## config.mk

```make
export PLATFORM = ihp-sg13g2
export DESIGN_NAME = v4_peak_detector
export DESIGN_NICKNAME = d
export VERILOG_FILES = /design/src/rtl/v4_peak_detector_pkg.sv /design/src/rtl/v4_peak_detector_event_buffer.sv /design/src/rtl/v4_peak_detector.sv
export SDC_FILE = /design/constraint.sdc
export NUM_CORES = 1
export LEC_CHECK = 0
export ABC_CLOCK_PERIOD_IN_PS = 2450
export BUFFER_PORTS_ARGS = -buffer_cell sg13g2_buf_2
export CAP_MARGIN = 20
export CORE_AREA = 20 20 221 224
export CTS_BUF_LIST = sg13g2_buf_2
export CTS_CLUSTER_DIAMETER = 30
export CTS_CLUSTER_SIZE = 5
export DETAILED_ROUTE_END_ITERATION = 7
export DIE_AREA = 0 0 241 244
export GPL_TIMING_DRIVEN = 0
export PLACE_DENSITY_LB_ADDON = 0.08
export SYNTH_ARGS = -nofsm -noshare
export SYNTH_HDL_FRONTEND = slang
export SYNTH_SLANG_ARGS = --single-unit
```

## constraint.sdc

```tcl
create_clock -name clk -period 2.45 [get_ports clk]
set_input_delay 0.735 -clock clk [delete_from_list [all_inputs] [get_ports clk]]
set_output_delay 0.735 -clock clk [all_outputs]
set_load 0.03 [all_outputs]
```

## src/rtl/v4_peak_detector_pkg.sv

```systemverilog
// v4_peak_detector_pkg: shared sample width, detector defaults, FSM states and event record
package package_settings;
  localparam int SIZE_FILTER_DATA = 16;
endpackage

package v4_parameters;
  localparam int K = 4;
  localparam int L = 8;
  localparam int TS_W = 32;
  localparam int DROP_CNT_W = 8;
  typedef enum logic [1:0] {IDLE, RISE, TOP, FALL} state_t;
  // Field "ts" carries the crossing timestamp ("time" is reserved in SystemVerilog)
  typedef struct packed {
    logic signed [package_settings::SIZE_FILTER_DATA-1:0] amp;
    logic [TS_W-1:0] ts;
    logic pileup;
  } event_t;
endpackage

```

## src/rtl/v4_peak_detector_event_buffer.sv

```systemverilog
// v4_event_buffer: one-entry valid/ready event register with saturating drop counter
module v4_event_buffer import v4_parameters::*; #(
  parameter int DATA_W = package_settings::SIZE_FILTER_DATA,
  parameter int TS_W = 32
) (
  input  logic                     clk,
  input  logic                     reset,
  input  logic                     emit,
  input  logic signed [DATA_W-1:0] amp,
  input  logic [TS_W-1:0]          tstamp,
  input  logic                     pileup,
  input  logic                     ev_ready,
  output logic                     ev_valid,
  output logic signed [DATA_W-1:0] ev_amp,
  output logic [TS_W-1:0]          ev_time,
  output logic                     ev_pileup,
  output logic [DROP_CNT_W-1:0]    drop_cnt
);
  always_ff @(posedge clk or negedge reset)
    if (!reset) begin
      ev_valid <= 1'b0;
      ev_amp <= '0;
      ev_time <= '0;
      ev_pileup <= 1'b0;
      drop_cnt <= '0;
    end else if (emit && (!ev_valid || ev_ready)) begin
      ev_valid <= 1'b1;
      ev_amp <= amp;
      ev_time <= tstamp;
      ev_pileup <= pileup;
    end else if (emit) begin
      drop_cnt <= &drop_cnt ? drop_cnt : drop_cnt + 1'b1;
    end else if (ev_ready) begin
      ev_valid <= 1'b0;
    end
endmodule

```

## src/rtl/v4_peak_detector.sv

```systemverilog
// v4_peak_detector: threshold-triggered trapezoid flat-top maximum finder with pile-up flag
module v4_peak_detector import v4_parameters::*; #(
  parameter int K = v4_parameters::K,
  parameter int L = v4_parameters::L,
  parameter int DATA_W = package_settings::SIZE_FILTER_DATA,
  parameter int TS_W = 32
) (
  input  logic                     clk,
  input  logic                     reset,
  input  logic signed [DATA_W-1:0] in_data,
  input  logic signed [DATA_W-1:0] thr,
  output logic                     ev_valid,
  input  logic                     ev_ready,
  output logic signed [DATA_W-1:0] ev_amp,
  output logic [TS_W-1:0]          ev_time,
  output logic                     ev_pileup,
  output logic [DROP_CNT_W-1:0]    drop_cnt,
  output logic                     busy
);
  localparam int CW = $clog2(L + 2);
  state_t state, state_nx;
  logic [CW-1:0] cnt, cnt_nx;
  logic [TS_W-1:0] ts, t0, t0_nx;
  logic signed [DATA_W-1:0] mx, mx_nx;
  logic above, emit;
  assign above = in_data > thr;
  assign busy = state != IDLE;
  always_comb begin
    state_nx = state;
    cnt_nx = cnt;
    t0_nx = t0;
    mx_nx = mx;
    emit = 1'b0;
    case (state)
      IDLE: if (above) begin
        state_nx = RISE;
        cnt_nx = '0;
        t0_nx = ts;
      end
      RISE: begin
        cnt_nx = cnt + 1'b1;
        if (!above) state_nx = IDLE;
        else if (cnt == CW'(K - 1)) begin
          state_nx = TOP;
          cnt_nx = '0;
          mx_nx = in_data;
        end
      end
      TOP: begin
        mx_nx = in_data > mx ? in_data : mx;
        cnt_nx = cnt == CW'(L - K - 1) ? '0 : cnt + 1'b1;
        state_nx = cnt == CW'(L - K - 1) ? FALL : TOP;
      end
      FALL: begin
        // Saturating at K+1 is enough to tell a pile-up from a normal fall
        cnt_nx = cnt == CW'(K + 1) ? cnt : cnt + 1'b1;
        if (!above) begin
          state_nx = IDLE;
          emit = 1'b1;
        end
      end
      default: state_nx = IDLE;
    endcase
  end
  always_ff @(posedge clk or negedge reset)
    if (!reset) begin
      state <= IDLE;
      cnt <= '0;
      ts <= '0;
      t0 <= '0;
      mx <= '0;
    end else begin
      state <= state_nx;
      cnt <= cnt_nx;
      ts <= ts + 1'b1;
      t0 <= t0_nx;
      mx <= mx_nx;
    end
  v4_event_buffer #(.DATA_W(DATA_W), .TS_W(TS_W)) u_buf (
    .clk(clk),
    .reset(reset),
    .emit(emit),
    .amp(mx),
    .tstamp(t0),
    .pileup(cnt > CW'(K)),
    .ev_ready(ev_ready),
    .ev_valid(ev_valid),
    .ev_amp(ev_amp),
    .ev_time(ev_time),
    .ev_pileup(ev_pileup),
    .drop_cnt(drop_cnt)
  );
endmodule

```

==> out/summary.txt, run 1 <==
# diodes - 0
synthesized cell area - 0.0120 mm2
CTS tree - done
Post-CTS Hold Fix Bufs - 0
post-route ant nets - 0
Reg-to-Reg End - ts[29]
yosys warns - 1
hold_sp - ts[4]
endpoints failing hold - 0
tap cells - 0
initial antenna violation count - 1
f_max - 432 MHz
cell internal pwr - 4.62 mW
Switch Pwr - 1.34 mW
Synth Net Count - 580
Critical Path AT - 2630 ps
RR Startpoint - ts[1]
slowest CP cell - buf_1
CP Cell Sequence - buf_2, xnor2_1, nand4_1, or4_1, nand3b_1, o21ai_1, and3_2, buf_8, or2_2, buf_8, buf_8, buf_1, mux2_1
core area - 0.0402 mm2
DIE WIDTH - 241 um
max-fanout violation count - 1
WL per Instance - 30.3 um
# setup viols final - 0
part of the power in registers - 63.5%
#FFs+latches synth - 144
via/cell ratio - 5.97
Max Cap Viol - 0
Comb pwr share - 19.5%
Total Routing Usage GR - 5.19%
fraction of layout cells with a size suffix above 1 - 21.9%
Worst-Skew Late Latency - 440 ps
Yosys cell types - 33
Endpoint, Worst Hold - ts[4]
CP max stage delay - 250 ps
first-pass GRT wire length - 34400 um
H-Tree Depth - 5
r2r setup slk - 610 ps
Post-Layout Cell Count - 743
Tmin final - 2310 ps
post-synthesis cell count - 545
Final Max Slew Viols - 0
num ports - 94
Net Sw Frac - 22.5%
IO Port Bufs - 90
failing checks - max-fanout violations
Clock power frac - 17.0%
CTS root buf - buf_2
WP buf/inv - 5
CP startpoint kind - input pin
worst setup margin - 135 ps
Clock Tree Buf Depth - 3
sequential area share after synthesis - 58.8%
Pre-Repair DR Iteration Count - 4
most used cell, CP - buf_8
via count - 4438
Tcrit/Tclk final - 94.5%
dpl ws - -845 ps
status - finished with violations
# DRC - 0
synthesis-to-layout area growth - 14.1%
Critical Path Sink Type - register
Post-DP HPWL - 17200 um
initial core utilization - 29.8%
Hold Path Depth - 1
TritonCTS buffer count - 49
pin count of the biggest net entering global routing - 17
crit-path max FO - 8
delay-heaviest family, CP - simple AND/OR/NAND/NOR gates
P per Cell Area - 435 mW/mm2
DRT Wirelength - 22500 um
Worst path depth - 13
Setup Skew - 14.0 ps
worst vdd ir - 0.00351 V
most common cell after layout, fill and taps aside - dfrbpq_1
routability cong. - 0.518
Row Count - 53
Mean Syn Cell Area - 22.0 um2
initial drt markers - 167
Slew headroom - 88.3%
worst hold-check path type - reg2reg
CTS sink count - 144
most frequent cells in the layout - 144 x dfrbpq_1, 143 x buf_2, 94 x mux2_1, 52 x buf_1, 44 x inv_1
die extent in y - 244 um
slew at the pin with the worst max-slew slack - 293 ps
vias in the first global route - 4895
Layout Nets - 764
Leak - 1730 nW
clock slew at reported path FFs - 60 ps
GRT overflow - 0
Crit Path Class - in2reg
Cells after DPL - 674
critical path required time - 2770 ps
Reg2Reg Depth - 9
die area - 0.0588 mm2
-- how the worst max path moves through the flow --
stage / start / to
floorplan: in_data[14] / u_buf.ev_amp[0]
global placement: reset / u_buf.ev_time[5]
detailed placement: in_data[13] / u_buf.ev_amp[9]
CTS: in_data[13] / u_buf.ev_amp[8]
global route: in_data[13] / u_buf.ev_time[26]
finish: in_data[13] / u_buf.ev_time[26]
-- flip-flops by register name (all words and copies together), names as in the netlist --
register         cells
t0                  32
cnt                  4
u_buf.ev_amp        16
u_buf.ev_time       32
u_buf.ev_pileup      1
state                2
u_buf.ev_valid       1
ts                  32
mx                  16
u_buf.drop_cnt       8
-- Yosys cell counts, drive strengths merged --
cell / number / area (um2)
dfrbpq: 144 / 7050
mux2: 94 / 1710
buf: 29 / 426
inv: 28 / 152
xnor2: 28 / 406
nand2: 24 / 174
o21ai: 23 / 209
nand2b: 20 / 187
nor2: 19 / 138
xor2: 19 / 276
a21oi: 15 / 136
nand3: 15 / 136
nor2b: 15 / 136
nand4: 14 / 152
a221oi: 9 / 131
and4: 8 / 116
and3: 7 / 88.9
nor4: 7 / 87.1
a22oi: 6 / 65.1
and2: 6 / 54.4
nor3: 6 / 54.4
nand3b: 4 / 50.8
or2: 2 / 20.0
a21o: 1 / 12.7
or3: 1 / 12.7
or4: 1 / 14.5
-- cells by family (layout without fill, tap and decap cells) --
| family | Yosys count | in the layout | share of synthesized area (%) |
|---|---|---|---|
| simple gates | 149 | 149 | 11.9 |
| flops | 144 | 144 | 58.8 |
| mux | 94 | 94 | 14.2 |
| buf+inv | 57 | 255 | 4.82 |
| compound gates | 54 | 54 | 4.61 |
| xor+xnor | 47 | 47 | 5.69 |
-- power by group through the flow --
stage                     Clock, mW  Combinational (mW)  Sequential, mW
final                          1.02                1.16            3.78
after global routing           1.18                1.27            3.81
after CTS                      1.05                1.18            3.79
after detailed placement          0                1.17            3.84
after global placement            0                1.13            3.86
after floorplan                   0               0.691            3.92
-- layer usage --
layer / global-route usage, % / vias up / wire length (um)
Metal5: 0 / - / 19
Metal4: 0 / 2 / 222
Metal3: 8.69 / 39 / 10500
Metal2: 12.5 / 2016 / 11700
Metal1: - / 2381 / -
-- final cells by class --
| type | count | area [um2] |
|---|---|---|
| fillers | 2565 | 26500 |
| inverters | 28 | 152 |
| plain buffers | 29 | 426 |
| clock inverters | 16 | 87.1 |
| repair buffers | 133 | 1160 |
| flip-flops and latches | 144 | 7050 |
| clock buffers | 49 | 445 |
| multi-input cells | 344 | 4360 |
-- metrics by stage --
stage / total power [mW] / utilization (%) / area [um2] / hold WS [ps] / setup TNS [ps]
global placement: 4.98 / 31.9 / 12800 / 272 / -56450
floorplan: 4.61 / - / 12000 / 260 / 0
finish: 5.96 / 34.1 / 13700 / 287 / 0
global route: 6.26 / 34.1 / 13700 / 310 / -33.9
CTS: 6.02 / 34.0 / 13700 / 293 / 0
detailed placement: 5.02 / 32.6 / 13100 / 274 / -31740
-- repair_timing --
| item | in CTS | in global routing |
|---|---|---|
| endpoints found under the setup margin | 19 | 27 |
| pin swaps | 2 | 4 |
| setup buffers | 2 | 2 |
| resized for setup | 4 | 5 |
Note: power is estimated with default switching activity, not from simulation.
==> run 2: changes to the inputs <==
Settings changed: PLACE_DENSITY from default to 0.57, PLACE_DENSITY_LB_ADDON 0.08 to default.
==> out/summary.txt, run 2 (synthesis results as in run 1) <==
status - finished with violations (unchanged)
failing checks - max-fanout violations (unchanged)
slew at the pin with the worst max-slew slack - 298 ps (was 293 ps)
crit-path max FO - 8 (unchanged)
Comb pwr share - 19.4% (was 19.5%)
biggest regs - t0 (32), ts (32), u_buf.ev_time (32) (unchanged)
Tmin final - 2340 ps (was 2310 ps)
fraction of layout cells with a size suffix above 1 - 22.0% (was 21.9%)
CTS sink count - 144 (unchanged)
r2r setup slk - 630 ps (was 610 ps)
Tcrit/Tclk final - 95.4% (was 94.5%)
initial drt markers - 141 (was 167)
die area - 0.0588 mm2 (unchanged)
Critical Path AT - 2640 ps (was 2630 ps)
part of the power in registers - 63.6% (was 63.5%)
Clock Tree Buf Depth - 3 (unchanged)
Worst-Skew Late Latency - 420 ps (was 440 ps)
cell internal pwr - 4.61 mW (was 4.62 mW)
Hold Path Depth - 1 (unchanged)
pin count of the biggest net entering global routing - 17 (unchanged)
Layout Nets - 761 (was 764)
Reg2Reg Depth - 9 (unchanged)
Net Sw Frac - 22.3% (was 22.5%)
first-pass GRT wire length - 32300 um (was 34400 um)
Multi-input gate area - 0.00437 mm2 (was 0.00436 mm2)
endpoints failing hold - 0 (unchanged)
worst setup margin - 113 ps (was 135 ps)
hold_sp - ts[4] (unchanged)
worst vdd ir - 0.00601 V (was 0.00351 V)
worst hold-check path type - reg2reg (unchanged)
Metal3 WL - 10300 um (was 10500 um)
CTS tree - done (unchanged)
Switch Pwr - 1.32 mW (was 1.34 mW)
clock slew at reported path FFs - 60 ps (about the same)
WL per Instance - 28.8 um (was 30.3 um)
wl on Metal2 - 10900 um (was 11700 um)
core area - 0.0402 mm2 (unchanged)
Slew headroom - 88.1% (was 88.3%)
via/cell ratio - 5.89 (was 5.97)
synthesis-to-layout area growth - 13.9% (was 14.1%)
Final Max Slew Viols - 0 (unchanged)
fillers - 2586 (was 2565)
Leak - 1720 nW (was 1730 nW)
num ports - 94 (unchanged)
Max Cap Viol - 0 (unchanged)
IO Port Bufs - 90 (unchanged)
Reg-to-Reg End - ts[29] (unchanged)
Post-CTS Hold Fix Bufs - 0 (unchanged)
dpl ws - -761 ps (was -845 ps)
initial antenna violation count - 0 (was 1)
tap cells - 0 (unchanged)
# diodes - 0 (unchanged)
Endpoint, Worst Hold - ts[4] (unchanged)
RR Startpoint - ts[1] (unchanged)
Total Routing Usage GR - 4.83% (was 5.19%)
vias in the first global route - 4764 (was 4895)
CTS root buf - buf_2 (unchanged)
max-fanout violation count - 1 (unchanged)
post-route ant nets - 0 (unchanged)
top sig layer - Metal4 (was Metal5)
# DRC - 0 (unchanged)
Overall Power - 5.94 mW (was 5.96 mW)
Clock power frac - 17.0% (about the same)
TritonCTS buffer count - 49 (unchanged)
Register Area - 0.00705 mm2 (unchanged)
Post-DP HPWL - 16000 um (was 17200 um)
Row Count - 53 (unchanged)
Crit Path Class - in2reg (unchanged)
CP startpoint kind - input pin (unchanged)
die extent in y - 244 um (unchanged)
# setup viols final - 0 (unchanged)
Critical Path Sink Type - register (unchanged)
initial core utilization - 29.8% (unchanged)
WL Metal4 - 103 um (was 222 um)
DRT Wirelength - 21300 um (was 22500 um)
most frequent cells in the layout - 144 x buf_2, 144 x dfrbpq_1, 94 x mux2_1, 49 x buf_1, 44 x inv_1 (was 144 x dfrbpq_1, 143 x buf_2, 94 x mux2_1, 52 x buf_1, 44 x inv_1)
P per Cell Area - 434 mW/mm2 (was 435 mW/mm2)
via count - 4356 (was 4438)
Setup Skew - 13.5 ps (was 14.0 ps)
critical path required time - 2750 ps (was 2770 ps)
Min Hold Slack - 290 ps (was 287 ps)
routability cong. - 0.539 (was 0.518)
GRT overflow - 0 (unchanged)
DIE WIDTH - 241 um (unchanged)
H-Tree Depth - 5 (unchanged)
f_max - 428 MHz (was 432 MHz)
Pre-Repair DR Iteration Count - 4 (unchanged)
run 2: critical path, cell delays in order:
cell and delay (ps):
buf_2 80, xnor2_1 100, nand4_1 150, or4_1 210, nand3b_1 170, o21ai_1 180
and3_1 190, buf_8 90, or2_2 90, buf_8 90, buf_8 80, buf_1 260
mux2_1 220
run 2: power by group through the flow:
stage	logic (mW)	clock network (mW)	registers (mW)
final	1.15	1.01	3.77
after global routing	1.26	1.15	3.80
after CTS	1.17	1.04	3.78
after detailed placement	1.17	0	3.84
after global placement	1.12	0	3.85
after floorplan	0.691	0	3.92
run 2: area by class of cell:
cell class              instances  area share [%]
flip-flops and latches        144            51.6
multi-input cells             344            32.0
repair buffers                130            8.30
clock buffers                  49            3.25
plain buffers                  29            3.12
inverters                      28            1.12
clock inverters                16           0.637
run 2: worst max-delay path by stage:
stage / from / to / slack [ps]
global placement: reset / u_buf.ev_time[11] / -390
global route: in_data[13] / t0[5] / -9
detailed placement: in_data[12] / u_buf.ev_amp[5] / -760
CTS: in_data[12] / u_buf.ev_amp[2] / 2
finish: in_data[13] / u_buf.ev_amp[15] / 110
floorplan: in_data[14] / u_buf.ev_amp[0] / 160
run 2: what timing repair did:
action	CTS	global route
gates resized for setup	4	4
endpoints found under the setup margin	16	17
endpoints found under the hold margin	0	0
setup buffers	0	2
pin swaps	1	4
run 2: layer usage:
layer / track usage [%] / up-vias
Metal1: - / 2379
Metal2: 11.1 / 1942
Metal3: 8.52 / 35
Metal4: 0 / 0
Metal5: 0 / -
run 2: metrics by stage:
stage                     setup TNS (ps)  utilization (%)  area (um2)  instances
final                                  0             34.0       13700        740
after global routing               -8.73             34.0       13700        740
after CTS                              0             33.9       13600        738
after detailed placement          -25300             32.6       13100        673
after global placement            -50350             31.9       12800        635
after floorplan                        0                -       12000        545
